### config.mk
export PLATFORM = asap7
export DESIGN_NAME = kbest_layer_sched
export DESIGN_NICKNAME = d
export VERILOG_FILES = /design/src/rtl/kbest_layer_sched_pkg.sv /design/src/rtl/kbest_layer_sched_dn_timer.sv /design/src/rtl/kbest_layer_sched.sv
export SDC_FILE = /design/constraint.sdc
export NUM_CORES = 1
export LEC_CHECK = 0
export ABC_AREA = 1
export BUFFER_PORTS_ARGS = -buffer_cell BUFx3_ASAP7_75t_R
export CORE_MARGIN = 1
export CORE_UTILIZATION = 40
export CORNER = TC
export CTS_BUF_LIST = BUFx4_ASAP7_75t_R
export DETAILED_ROUTE_END_ITERATION = 8
export GPL_ROUTABILITY_DRIVEN = 0
export PLACE_DENSITY = 0.62
export SKIP_LAST_GASP = 1
export SYNTH_ARGS = -nofsm -noshare
export SYNTH_HDL_FRONTEND = slang
export SYNTH_SLANG_ARGS = --single-unit
### constraint.sdc
# times in ps, capacitances in fF
create_clock -name clk -period 321 [get_ports clk]
set_input_delay 48.15 -clock clk [delete_from_list [all_inputs] [get_ports clk]]
set_output_delay 48.15 -clock clk [all_outputs]
set_load 1 [all_outputs]
### src/rtl/kbest_layer_sched_pkg.sv
// Shared types and defaults for the K-best layer scheduler.
package kbest_layer_sched_pkg;

    typedef enum logic [2:0] {
        StIdle,
        StExpand,
        StWaitC,
        StEnum,
        StDone
    } ks_state_e;

    localparam int unsigned KS_NUM_LAYER_DEF = 4;
    localparam int unsigned KS_TIMEOUT_DEF   = 64;

    // Bits needed to hold the values 0..max_val.
    function automatic int unsigned ks_cnt_width(input int unsigned max_val);
        return $clog2(max_val + 1);
    endfunction

endpackage

### src/rtl/kbest_layer_sched_dn_timer.sv
// Loadable down-counter shared by the expansion timeout and the enumeration wait.
module kbest_layer_sched_dn_timer #(
    parameter int unsigned WIDTH = 7
) (
    input  logic             clk,
    input  logic             rst,
    input  logic             load,
    input  logic [WIDTH-1:0] load_val,
    input  logic             en,
    output logic [WIDTH-1:0] cnt,
    output logic             last
);

    logic [WIDTH-1:0] cnt_q, cnt_d;

    always_comb begin
        cnt_d = cnt_q;
        if (load) begin
            cnt_d = load_val;
        end else if (en && (cnt_q != '0)) begin
            cnt_d = cnt_q - WIDTH'(1);
        end
    end

    always_ff @(posedge clk or negedge rst) begin
        if (!rst) begin
            cnt_q <= '0;
        end else begin
            cnt_q <= cnt_d;
        end
    end

    assign cnt  = cnt_q;
    // Final cycle of the current count: the next decrement reaches zero.
    assign last = (cnt_q == WIDTH'(1));

endmodule

### src/rtl/kbest_layer_sched.sv
// K-best detector layer sequencer: walks one frame through all tree layers, top layer first,
// driving expansion, enumeration and survivor-capture strobes.
module kbest_layer_sched
    import kbest_layer_sched_pkg::*;
#(
    parameter int unsigned NUM_LAYER = KS_NUM_LAYER_DEF,
    parameter int unsigned ENUM_LAT  = 1,
    parameter int unsigned TIMEOUT   = KS_TIMEOUT_DEF,
    parameter int unsigned LW        = 2
) (
    input  logic          clk,
    input  logic          rst,
    input  logic          start_valid,
    output logic          start_ready,
    output logic [LW-1:0] lyr_idx,
    output logic          surv_init,
    output logic          exp_en,
    input  logic          cand_valid,
    output logic          enum_launch,
    output logic          surv_we,
    output logic          out_valid,
    input  logic          out_ready,
    output logic          err,
    output logic          busy,
    output logic [15:0]   frame_cnt
);

    localparam int unsigned TW = ks_cnt_width(TIMEOUT);

    ks_state_e     state_q, state_d;
    logic [LW-1:0] lyr_q, lyr_d;
    logic          surv_init_q, surv_init_d;
    logic [15:0]   frame_cnt_q, frame_cnt_d;
    logic          start_ready_q, busy_q, exp_en_q, out_valid_q;
    logic          err_q, err_d;
    logic          surv_we_q, surv_we_d;

    logic          tmr_load, tmr_en, tmr_last;
    logic [TW-1:0] tmr_val, tmr_cnt;
    logic          launch, layer_done;

    kbest_layer_sched_dn_timer #(
        .WIDTH (TW)
    ) u_timer (
        .clk      (clk),
        .rst      (rst),
        .load     (tmr_load),
        .load_val (tmr_val),
        .en       (tmr_en),
        .cnt      (tmr_cnt),
        .last     (tmr_last)
    );

    assign launch = (state_q == StWaitC) && cand_valid;

    always_comb begin
        state_d     = state_q;
        lyr_d       = lyr_q;
        surv_init_d = surv_init_q;
        frame_cnt_d = frame_cnt_q;
        err_d       = 1'b0;
        tmr_load    = 1'b0;
        tmr_val     = TW'(TIMEOUT);
        tmr_en      = 1'b0;
        layer_done  = 1'b0;

        unique case (state_q)
            StIdle: begin
                if (start_valid && start_ready_q) begin
                    lyr_d       = LW'(NUM_LAYER - 1);
                    surv_init_d = 1'b1;
                    state_d     = StExpand;
                end
            end
            StExpand: begin
                tmr_load = 1'b1;
                state_d  = StWaitC;
            end
            StWaitC: begin
                // A late cand_valid on the expiry cycle still counts.
                if (cand_valid) begin
                    if (ENUM_LAT == 0) begin
                        layer_done = 1'b1;
                    end else begin
                        tmr_load = 1'b1;
                        tmr_val  = TW'(ENUM_LAT);
                        state_d  = StEnum;
                    end
                end else if (tmr_last) begin
                    err_d       = 1'b1;
                    surv_init_d = 1'b0;
                    state_d     = StIdle;
                end else begin
                    tmr_en = 1'b1;
                end
            end
            StEnum: begin
                if (tmr_last) begin
                    layer_done = 1'b1;
                end else begin
                    tmr_en = 1'b1;
                end
            end
            StDone: begin
                if (out_ready) begin
                    frame_cnt_d = frame_cnt_q + 16'd1;
                    state_d     = StIdle;
                end
            end
            default: state_d = StIdle;
        endcase

        if (layer_done) begin
            if (lyr_q == '0) begin
                state_d = StDone;
            end else begin
                lyr_d       = lyr_q - LW'(1);
                surv_init_d = 1'b0;
                state_d     = StExpand;
            end
        end
    end

    // Registered strobe lands on the final ENUM cycle, i.e. launch + ENUM_LAT.
    assign surv_we_d = (launch && (ENUM_LAT == 1)) ||
                       ((state_q == StEnum) && (tmr_cnt == TW'(2)));

    always_ff @(posedge clk or negedge rst) begin
        if (!rst) begin
            state_q       <= StIdle;
            lyr_q         <= '0;
            surv_init_q   <= 1'b0;
            frame_cnt_q   <= '0;
            start_ready_q <= 1'b0;
            busy_q        <= 1'b0;
            exp_en_q      <= 1'b0;
            out_valid_q   <= 1'b0;
            err_q         <= 1'b0;
            surv_we_q     <= 1'b0;
        end else begin
            state_q       <= state_d;
            lyr_q         <= lyr_d;
            surv_init_q   <= surv_init_d;
            frame_cnt_q   <= frame_cnt_d;
            start_ready_q <= (state_d == StIdle);
            busy_q        <= (state_d != StIdle);
            exp_en_q      <= (state_d == StExpand);
            out_valid_q   <= (state_d == StDone);
            err_q         <= err_d;
            surv_we_q     <= surv_we_d;
        end
    end

    assign start_ready = start_ready_q;
    assign lyr_idx     = lyr_q;
    assign surv_init   = surv_init_q;
    assign exp_en      = exp_en_q;
    assign enum_launch = launch;
    assign surv_we     = (ENUM_LAT == 0) ? launch : surv_we_q;
    assign out_valid   = out_valid_q;
    assign err         = err_q;
    assign busy        = busy_q;
    assign frame_cnt   = frame_cnt_q;

endmodule

=== After elaboration in Yosys (flattened, before gate mapping) ===
Index checks and enable logic that the tools add are counted.

* Add/sub/neg operators: 3
* Eq/ne operators: 8
* Muxes and demuxes: 30
* Reduce and logical (&&, ||, !) cells: 12

{| class="wikitable"
|+ Operators with widths
! kind !! number
|-
| 2-to-1 mux 7 bit || 4
|-
| 2-to-1 mux 3 bit || 6
|-
| adder 16 x 1 -> 16 bit, second input constant || 1
|-
| one-hot mux 3 bit (5 select lines) || 1
|-
| 2-to-1 mux 1 bit || 12
|-
| 2-to-1 mux 2 bit || 4
|-
| equality test 7 x 1 -> 1 bit, second input constant || 1
|-
| equality test 7 x 2 -> 1 bit, second input constant || 1
|-
| nonzero test 7 bit || 1
|-
| subtractor 7 x 1 -> 7 bit, second input constant || 1
|-
| equality test 3 x 1 -> 1 bit, second input constant || 2
|-
| equality test 3 x 2 -> 1 bit, second input constant || 2
|-
| equality test 3 bit, second input constant || 2
|-
| logical NOT 3 bit || 2
|-
| one-hot mux 1 bit (2 select lines) || 3
|-
| logical AND 1 bit || 4
|-
| nonzero test 3 bit || 1
|-
| logical NOT 2 bit || 1
|-
| AND reduction 2 bit || 1
|-
| nonzero test 2 bit || 1
|-
| subtractor 2 x 1 -> 2 bit, second input constant || 1
|-
| logical OR 1 bit || 1
|}

* Flip-flop bits (word level): 35
* Bits of input ports: 5
* Output and inout port bits: 26
* Word-level logic and storage cells: 64

=== Longest topological paths before layout ===
Gate-level depths: netlist of the first run.

* Depth in word-level cells: 7
* Depth in mapped cells: 9
* Mapped depth without buffers: 8

=== Hierarchy ===
A second synthesis of the first run with hierarchy kept.

* Cells, all modules: 221
* Area, all modules: 30.443 sq um

{| class="wikitable"
|+ By module, submodules not included
! module !! times used !! cells each !! area each (sq um)
|-
| kbest_layer_sched || 1 || 151 || 21.943
|-
| kbest_layer_sched_dn_timer || 1 || 70 || 8.500
|}

=== Least setup slack after synthesis of the first run ===
OpenSTA, ideal clock, no wires.

* Path kind: reg-to-reg
* From: register state_q[1]
* To: register u_timer.cnt_q[2], in the netlist u_timer.cnt[2]
* Library setup time: 28.6 ps
* Data arrival time: 229.7 ps
* Required time: 292.4 ps
* Setup slack: 62.7 ps
* Stages on the path, launching flop included: 9
* Path buffers: 2
* Path through: DFFASRHQNx1 -> INVx2 -> AND4x1 -> BUFx6f -> NOR2x2 -> OAI21x1 -> BUFx12f -> NAND2x2 -> OAI21x1

* Word-level cells in the longest chain between the ends: 4
* Elaborated cells on any way between the ends: 9
* Classes of those cells: eq/ne (3); mux (4); reduce/logical (2)

{| class="wikitable"
|+ RTL lines
! element !! line !! source
|-
| start, declared || kbest_layer_sched.sv:30 || <nowiki>ks_state_e state_q, state_d;</nowiki>
|-
| start signal, assigned || kbest_layer_sched.sv:130 || <nowiki>state_q <= StIdle;</nowiki>
|-
| start signal, assigned || kbest_layer_sched.sv:141 || <nowiki>state_q <= state_d;</nowiki>
|-
| equality test 3 x 2 -> 1 bit || kbest_layer_sched.sv:67 || <nowiki>unique case (state_q)</nowiki>
|-
| one-hot mux 1 bit (2 select lines) || kbest_layer_sched.sv:67 ||
|-
| logical AND 1 bit || kbest_layer_sched_dn_timer.sv:20 || <nowiki>end else if (en && (cnt_q != '0)) begin</nowiki>
|-
| nonzero test 2 bit (no source line) || n/a ||
|-
| end signal, assigned || kbest_layer_sched_dn_timer.sv:29 || <nowiki>cnt_q <= cnt_d;</nowiki>
|-
| end, declared || kbest_layer_sched_dn_timer.sv:14 || <nowiki>logic [WIDTH-1:0] cnt_q, cnt_d;</nowiki>
|}

Several ways; a longest one is shown, not always the timed one.
A chain may end at the register's enable or synchronous reset.

=== Worst setup path in the final report of the first run ===
* From: register state_q[0]
* To: output enum_launch

* Word-level cells in the longest chain between the ends: 2

{| class="wikitable"
|+ RTL lines
! element !! line !! source
|-
| equality test 3 x 2 -> 1 bit || kbest_layer_sched.sv:54 || <nowiki>assign launch = (state_q == StWaitC) && cand_valid;</nowiki>
|-
| logical AND 1 bit || kbest_layer_sched.sv:54 ||
|-
| end, declared || kbest_layer_sched.sv:19 || <nowiki>output logic enum_launch,</nowiki>
|}

Every way passes these cells.

==> results of run 1 <==
[cells by family (layout without fill, tap and decap cells)]
| kind of cell | after synthesis | count (layout) |
|---|---|---|
| and+or+nand+nor | 86 | 86 |
| buffers and inverters | 49 | 85 |
| DFF | 34 | 34 |
| AOI/OAI and AO/OA | 31 | 31 |
| xor gates and xnor gates | 12 | 12 |
| other | 1 | 34 |
[path summary, 6_finish.rpt]
path | from | cells after the start | endpoint | slack [ps]
setup reg to reg | state_q[0] | 6 | u_timer.cnt[0] | 37
setup / recovery | state_q[0] | 2 | enum_launch | 31
max in group asynchronous | rst | 1 | frame_cnt[8] | 290
hold reg to reg | lyr_idx[0] | 1 | lyr_idx[1] | 64
min in group clk | cand_valid | 2 | surv_we | 12
hold / removal | rst | 1 | u_timer.cnt[2] | 2
[per-layer routing]
metal | part of all wire [%] | GRT usage (%) | routed length (um) | up-vias
M1 | - | - | - | 754
M2 | 38 | 11.6 | 182 | 1037
M3 | 50 | 11.1 | 239 | 66
M4 | 8.7 | 2.83 | 42 | 20
M5 | 3.5 | 1.75 | 17 | 0
M6 | 0 | 0 | 0 | 0
M7 | 0 | 0 | 0 | -
[state kept, by name, indices dropped and copies added (netlist names)]
signal / cells
busy: 1
start_ready: 1
surv_we: 1
err: 1
state_q: 2
exp_en: 1
lyr_idx: 2
surv_init: 1
frame_cnt: 16
out_valid: 1
u_timer.cnt: 7
[area by class of cell]
type	count	area share, %
tie cells	34	4.04
flip-flops and latches	34	35.0
well taps	64	5.07
multi-input cells	129	40.2
clock buffers	5	1.39
clock inverters	3	0.475
inverters	44	5.98
repair buffers	33	7.84
[worst max-delay path, stage by stage, from the launching register on]
cell         delay, ps
DFFASRHQNx1         93
AND4x1              65
BUFx3               29
[synth_stat cells (2+ instances only)]
cell type    count  area share (%)
NOR3x1           5             2.6
OR2x2            2            0.57
AND2x2          10             2.8
BUFx6f           4             1.9
INVx2            7             1.3
NAND2x2          9             4.3
INVx1           32             4.5
AND3x1          11             3.1
DFFASRHQNx1     34              42
AO21x1           5             1.4
OA21x2           7             2.3
INVx4            2            0.57
XOR2x2          12             6.3
NAND2x1         15             4.3
INVx3            3            0.71
NOR2x2           3             1.4
OAI21x1          9             3.4
NAND3x1          4             2.1
OAI22x1          2            0.95
AOI21x1          6             2.3
NOR2x1          20             5.7
[cell usage in the layout, fill, tap and decap left out]
cell	instances
OR2x2	2
BUFx3	33
NAND3x1	4
AND3x1	11
AND2x4	1
OAI21x1	9
INVx4	2
NAND2x1	15
TIEHIx1	34
OAI22x1	2
NOR2x2	3
AND3x2	1
INVx3	3
BUFx4	5
OA21x2	7
NOR3x1	5
OA211x2	1
AND4x1	1
AO32x1	1
INVx2	10
NOR2x1	20
DFFASRHQNx1	34
AND2x2	10
AND5x1	1
NAND2x2	9
INVx1	32
XOR2x2	12
AO21x1	5
NAND3x2	1
AOI21x1	6
AND4x2	1
NOR3x2	1
[power groups by stage]
stage	combinational [uW]	clock (uW)	sequential [uW]
after CTS	292	76.0	172
after global placement	290	0	175
final	290	73.4	172
after floorplan	276	0	167
after detailed placement	291	0	175
after global routing	305	79.6	174
[through the flow]
stage               std cells  util (%)  power (uW)  hold WS (ps)  cell area, um^2
floorplan                 246         -         443          27.0             32.2
global placement          338      48.1         465          63.4             36.1
detailed placement        338      48.1         466          63.8             36.1
CTS                       346      49.0         540          3.48             36.8
global route              346      49.0         559          3.44             36.8
finish                    346      49.0         535          1.97             36.8
==> results.py, run 1 <==
metrics = {
    "synth": {
        "syn_avg_cell_area_um2": 0.144,
        "ys_seq_area_share_pct": 41.9,
        "ys_types": 32,
        "synth_xor_area_share_pct": 6.26,
        "synth_ff_type": "DFFASRHQNx1",
        "synth_compound_area_share_pct": 11.1,
        "synthArstFlopShare_pct": 100,
        "ys_ff_latch": 34,
        "synth_simple_gate_area_share_pct": 30.7,
        "yosysWarnings": 1,
        "synth_comb_area_leader": "simple AND/OR/NAND/NOR gates",
        "syn_area_um2": 30.8,
        "synth_cells": 213,
        "synthAdderAreaFrac_pct": 0,
    },
    "timing": {
        "period_needed_ps": 290,
        "hold_violations": 0,
        "maxSlewViolCount": 0,
        "worst_slew_pin_slew_ps": 105,
        "finalSetupViolCount": 0,
        "rsz0062_at_grt": "false",
        "setup_tns_ps": 0,
        "maxSlewHeadroom_pct": 67.1,
        "post-route-period-util_pct": 90.4,
        "fmax_mhz": 3450,
        "finalClockSkew_ps": 2.89,
        "finalWorstSetupSlack_ps": 30.9,
    },
    "pwr": {
        "p_per_area_nw_per_um2": 14500,
        "vdd_drop_max_uv": 3210,
        "power_switching_uw": 234,
        "p_seq_share_pct": 32.1,
        "power.leakage_uw": 0.0272,
        "intPower_uw": 301,
        "p_clk_share_pct": 13.7,
        "p_sw_share_pct": 43.8,
        "comb_power_share_pct": 54.2,
    },
    "clock_tree": {
        "htreeDepth": 2,
        "cts_tree": "done",
        "cts_sinks": 34,
        "cts_resized": 0,
        "cts_buffers": 5,
        "clock_latency_ps": 55,
        "clk_path_buf_depth": 2,
        "clk_transition_reported_paths_ps": 22,
        "hold_buffers": 0,
        "cts_setup_buffers": 0,
        "cts-root-buf": "BUFx4",
    },
    "layout": {
        "seq_area_um2": 12.9,
        "nets": 286,
        "fillers": 417,
        "multi_input_comb_area_um2": 14.8,
        "drive_gt1_share_pct": 36.2,
        "syn2layout_area_growth_pct": 19.6,
        "diodes": 0,
    },
    "job": {
        "cap_viol_max_count": 0,
    },
    "worst_setup_path": {
        "cp-end-kind": "primary output",
        "arrival_ps": 242,
        "crit_required_ps": 273,
        "crit_type": "reg -> out",
        "worstPathMaxFanout": 7,
        "cp-start-kind": "register",
    },
    "global_routing": {
        "grt_pass1_wl_um": 808,
        "grt_pass1_vias": 1814,
        "track_usage_pct": 5.58,
        "grt_overflow_total": 0,
        "grt_max_degree": 35,
    },
    "floorplan": {
        "die_area_um2": 116,
        "fp.coreArea_um2": 75.1,
        "io_pins": 31,
        "die_w_um": 10.8,
        "rows": 32,
        "initial_core_util_pct": 41.0,
        "die_h_um": 10.8,
    },
    "place": {
        "dpl.hpwl_um": 381,
        "portBuffers": 30,
        "dp_slack_ps": 36.1,
    },
    "drt": {
        "vias_per_cell": 5.42,
        "final_antenna_net_count": 0,
        "post_drt_wl_per_cell_um": 1.39,
        "drt_iter0_markers": 45,
        "dr_total_vias": 1877,
        "routed_wl_um": 481,
        "drt_pre_antenna_iters": 2,
        "drc": 0,
    },
    "run_status": {
        "status": "complete, no violations",
    },
    "min_path": {
        "hp-class": "in -> async",
    },
}
No activity file was read; power rests on OpenSTA's default activity.
==> run 2, diff against run 1 <==
Clock period 321 ps to 350 ps, I/O delays scaled along.
==> run 2 against run 1 <==
Die area unchanged. Combinational power decreased by 10%. Sequential power shrank 7%. Core utilization down 0.097 points. Largest power group unchanged.
==> results.py, run 2 (synthesized netlist as in run 1, its figures left out) <==
metrics = {
    "timing": {
        "worst_slew_pin_slew_ps": 105,
        "post-route-period-util_pct": 85.3,
        "finalSetupViolCount": 0,
        "rsz0062_at_grt": "false",
        "period_needed_ps": 299,
        "setup_tns_ps": 0,
        "finalClockSkew_ps": 3.13,
        "hold_violations": 0,
        "holdWs_ps": 5.67,
        "maxSlewViolCount": 0,
        "fmax_mhz": 3350,
        "maxSlewHeadroom_pct": 67.1,
    },
    "floorplan": {
        "initial_core_util_pct": 41.0,
        "die_h_um": 10.8,
        "rows": 32,
        "die_area_um2": 116,
        "die_w_um": 10.8,
        "fp.coreArea_um2": 75.1,
        "io_pins": 31,
    },
    "pwr": {
        "vdd_drop_max_uv": 3520,
        "power.leakage_uw": 0.0271,
        "p_per_area_nw_per_um2": 13300,
    },
    "place": {
        "portBuffers": 30,
        "dpl.hpwl_um": 373,
    },
    "clock_tree": {
        "cts_sinks": 34,
        "cts_tree": "done",
        "cts_setup_buffers": 0,
        "cts_resized": 0,
        "clock_latency_ps": 55,
        "htreeDepth": 2,
        "cts-root-buf": "BUFx4",
        "clk_transition_reported_paths_ps": 22,
        "cts_buffers": 5,
        "clk_path_buf_depth": 2,
        "hold_buffers": 0,
    },
    "drt": {
        "drt_iter0_markers": 29,
        "wl_m4_um": 31,
        "m2_length_um": 194,
        "dr_total_vias": 1880,
        "post_drt_wl_per_cell_um": 1.36,
        "drt_pre_antenna_iters": 2,
        "routed_wl_um": 470,
        "dr_wl_m3_um": 226,
        "vias_per_cell": 5.45,
        "drc": 0,
        "final_antenna_net_count": 0,
    },
    "worst_setup_path": {
        "max_stage_delay_ps": 85,
        "cp_top_family": "flip-flops",
        "worstPathMaxFanout": 5,
        "cp-end-kind": "primary output",
        "slowest_stage": "DFFASRHQNx1",
        "crit_type": "reg -> out",
        "critical_path_buf_inv_count": 2,
        "path_cells": "INVx2, AND4x1, BUFx3",
        "cp-start-kind": "register",
        "arrival_ps": 246,
        "crit_required_ps": 298,
    },
    "layout": {
        "syn2layout_area_growth_pct": 19.4,
        "diodes": 0,
        "fillers": 411,
        "drive_gt1_share_pct": 35.9,
        "nets": 285,
        "layout_common_cells": "34 x DFFASRHQNx1, 34 x TIEHIx1, 32 x INVx1, 32 x BUFx3, 20 x NOR2x1",
        "largest_reg_flops": 16,
    },
    "global_routing": {
        "grt_pass1_wl_um": 797,
        "track_usage_pct": 5.51,
        "grt_pass1_vias": 1761,
        "grt_overflow_total": 0,
        "grt_max_degree": 35,
    },
    "job": {
        "cap_viol_max_count": 0,
    },
    "run_status": {
        "status": "complete, no violations",
    },
    "min_path": {
        "hp-class": "in -> async",
    },
}
[run 2: changes by cell type in the layout (fill, tap and decap cells not counted), sizes merged]
cell	delta
BUF	-1
[run 2: final timing paths]
| path | from | endpoint | slack, ps | depth (start not counted) |
|---|---|---|---|---|
| max reg2reg | state_q[1] | u_timer.cnt[0] | 62 | 7 |
| min reg2reg | frame_cnt[13] | frame_cnt[13] | 62 | 1 |
| max in group asynchronous | rst | frame_cnt[3] | 314 | 1 |
| min in group clk | cand_valid | surv_we | 17 | 2 |
| max | state_q[1] | enum_launch | 51 | 3 |
| min | rst | u_timer.cnt[2] | 6 | 1 |
[run 2: report_power, final]
group          total [uW]  internal (uW)  leakage (uW)  switching (uW)
Sequential            160            129       0.00571            30.8
Combinational         261            116        0.0206             144
Clock                68.4           28.4      0.000776            40.0
Total                 489            274        0.0271             215
[run 2: layout make-up]
| class | instances | area, um^2 | share of cell area [%] |
|---|---|---|---|
| clock buffers | 5 | 0.510 | 1.39 |
| clock inverters | 3 | 0.190 | 0.516 |
| inverters | 44 | 2.20 | 5.99 |
| multi-input cells | 129 | 14.8 | 40.3 |
| flip-flops and latches | 34 | 12.9 | 35.1 |
| well taps | 64 | 1.87 | 5.08 |
| tie cells | 34 | 1.49 | 4.05 |
| repair buffers | 32 | 2.80 | 7.62 |
[run 2: per-stage QoR]
stage	instances	worst slack, ps	util [%]	power, uW	cell area, um^2
final	345	51.4	48.9	489	36.7
after global routing	345	44.2	48.9	510	36.7
after CTS	345	49.9	48.9	494	36.7
after detailed placement	337	59.6	48.0	426	36.0
after global placement	337	63.1	48.0	424	36.0
after floorplan	246	91.7	-	407	32.2
[run 2: routing by layer]
metal | GRT usage, % | part of all wire [%] | up-vias
M7 | 0 | 0 | -
M6 | 0 | 0 | 0
M5 | 1.83 | 3.6 | 0
M4 | 2.58 | 6.6 | 19
M3 | 10.6 | 48 | 61
M2 | 12.1 | 41 | 1048
M1 | - | - | 752
[run 2: worst reg2reg max path: stages (launching register included)]
cell and delay [ps]:
DFFASRHQNx1 85, INVx2 22, AND4x1 55, NOR2x2 25, OAI21x1 17, BUFx3 41, NAND2x2 16, OAI21x1 9
==> run 3, diff against run 2 <==
Settings changed: GPL_ROUTABILITY_DRIVEN 0 to not set, MAX_ROUTING_LAYER set to M5.
==> run 3 against run 2 <==
Sequential cell count unchanged. Critical path type unchanged. Clock power up 4.7%. Die area unchanged. Highest routed layer unchanged. Global-route usage up 1.8 points. Largest power group unchanged.
==> results.py, run 3 (synthesized netlist as in run 1, its figures left out) <==
metrics = {
    "floorplan": {
        "die_area_um2": 116,
        "initial_core_util_pct": 41.0,
        "rows": 32,
        "die_w_um": 10.8,
        "fp.coreArea_um2": 75.1,
        "die_h_um": 10.8,
        "io_pins": 31,
    },
    "timing": {
        "setup_tns_ps": 0,
        "period_needed_ps": 301,
        "worst_slew_pin_slew_ps": 105,
        "finalClockSkew_ps": 3.40,
        "finalSetupViolCount": 0,
        "fmax_mhz": 3320,
        "post-route-period-util_pct": 85.9,
        "rsz0062_at_grt": "false",
        "hold_violations": 0,
        "maxSlewViolCount": 0,
        "maxSlewHeadroom_pct": 67.1,
    },
    "pwr": {
        "p_per_area_nw_per_um2": 13400,
        "power.leakage_uw": 0.0272,
        "power_uw": 493,
        "vdd_drop_max_uv": 3190,
    },
    "run_status": {
        "status": "complete, no violations",
    },
    "clock_tree": {
        "cts_resized": 0,
        "cts_tree": "done",
        "cts_buffers": 5,
        "cts_sinks": 34,
        "clk_transition_reported_paths_ps": 22,
        "cts_setup_buffers": 0,
        "clock_latency_ps": 55,
        "hold_buffers": 0,
        "clk_path_buf_depth": 2,
        "htreeDepth": 2,
        "cts-root-buf": "BUFx4",
    },
    "drt": {
        "final_antenna_net_count": 0,
        "routed_wl_um": 484,
        "dr_total_vias": 1887,
        "drt_pre_antenna_iters": 3,
        "drt_iter0_markers": 35,
        "post_drt_wl_per_cell_um": 1.40,
        "drc": 0,
        "vias_per_cell": 5.47,
    },
    "worst_setup_path": {
        "cp-start-kind": "register",
        "crit_required_ps": 298,
        "crit_type": "reg -> out",
        "cp-end-kind": "primary output",
        "arrival_ps": 248,
        "worstPathMaxFanout": 5,
    },
    "global_routing": {
        "grt_max_degree": 35,
        "track_usage_pct": 7.29,
        "grt_pass1_wl_um": 807,
        "grt_overflow_total": 0,
        "grt_pass1_vias": 1791,
    },
    "layout": {
        "nets": 285,
        "diodes": 0,
        "syn2layout_area_growth_pct": 19.5,
        "fillers": 418,
        "layout_common_cells": "34 x DFFASRHQNx1, 34 x TIEHIx1, 32 x INVx1, 32 x BUFx3, 20 x NOR2x1",
        "final_area_um2": 36.8,
        "largest_reg_flops": 16,
        "drive_gt1_share_pct": 35.9,
    },
    "min_path": {
        "hp-class": "in -> async",
    },
    "place": {
        "portBuffers": 30,
        "place_congestion": 0.553,
        "dpl.hpwl_um": 378,
        "post_dp_cell_area_um2": 36.0,
    },
    "job": {
        "cap_viol_max_count": 0,
    },
}
run 3: worst paths after layout:
| kind | slack [ps] | startpoint | end | cells past startpoint |
|---|---|---|---|---|
| setup reg to reg | 61 | state_q[1] | u_timer.cnt[0] | 7 |
| hold reg to reg | 62 | frame_cnt[13] | frame_cnt[13] | 1 |
| hold / removal | 6 | rst | u_timer.cnt[1] | 1 |
| min in group clk | 17 | cand_valid | surv_we | 2 |
| setup / recovery | 49 | state_q[1] | enum_launch | 3 |
| max in group asynchronous | 315 | rst | frame_cnt[12] | 1 |
run 3: per-stage QoR:
step | util [%] | setup WS, ps | hold slack (ps) | cells
after floorplan | - | 91.7 | 31.3 | 246
after global placement | 48.0 | 63.1 | 63.2 | 337
after detailed placement | 48.0 | 59.0 | 63.4 | 337
after CTS | 48.9 | 49.9 | 7.81 | 345
after global routing | 48.9 | 42.8 | 7.32 | 345
final | 48.9 | 49.2 | 5.81 | 345
run 3: layout make-up:
cell class	count	area, um^2	area share, %
clock inverter	2	0.117	0.317
tie	34	1.49	4.05
sequential	34	12.9	35.1
clock buffer	6	0.612	1.67
inverter	44	2.20	5.99
multi-input combinational	129	14.8	40.2
tap	64	1.87	5.08
timing repair buffer	32	2.80	7.62
run 3: metal layers:
metal  GRT usage, %  routed length, um
M7                -                  0
M6                -                  0
M5             1.64                 16
M4             2.01                 30
M3             10.8                233
M2             13.0                203
run 3: worst max-delay path: stages (launching register included):
cell and delay (ps):
DFFASRHQNx1 85, INVx2 21, AND4x1 56, BUFx3 30
run 3: report_power, final:
group | switching [uW] | internal, uW | leakage (uW)
Clock | 39.3 | 32.3 | 0.000819
Sequential | 30.9 | 129 | 0.00571
Combinational | 145 | 116 | 0.0206
Total | 215 | 278 | 0.0272
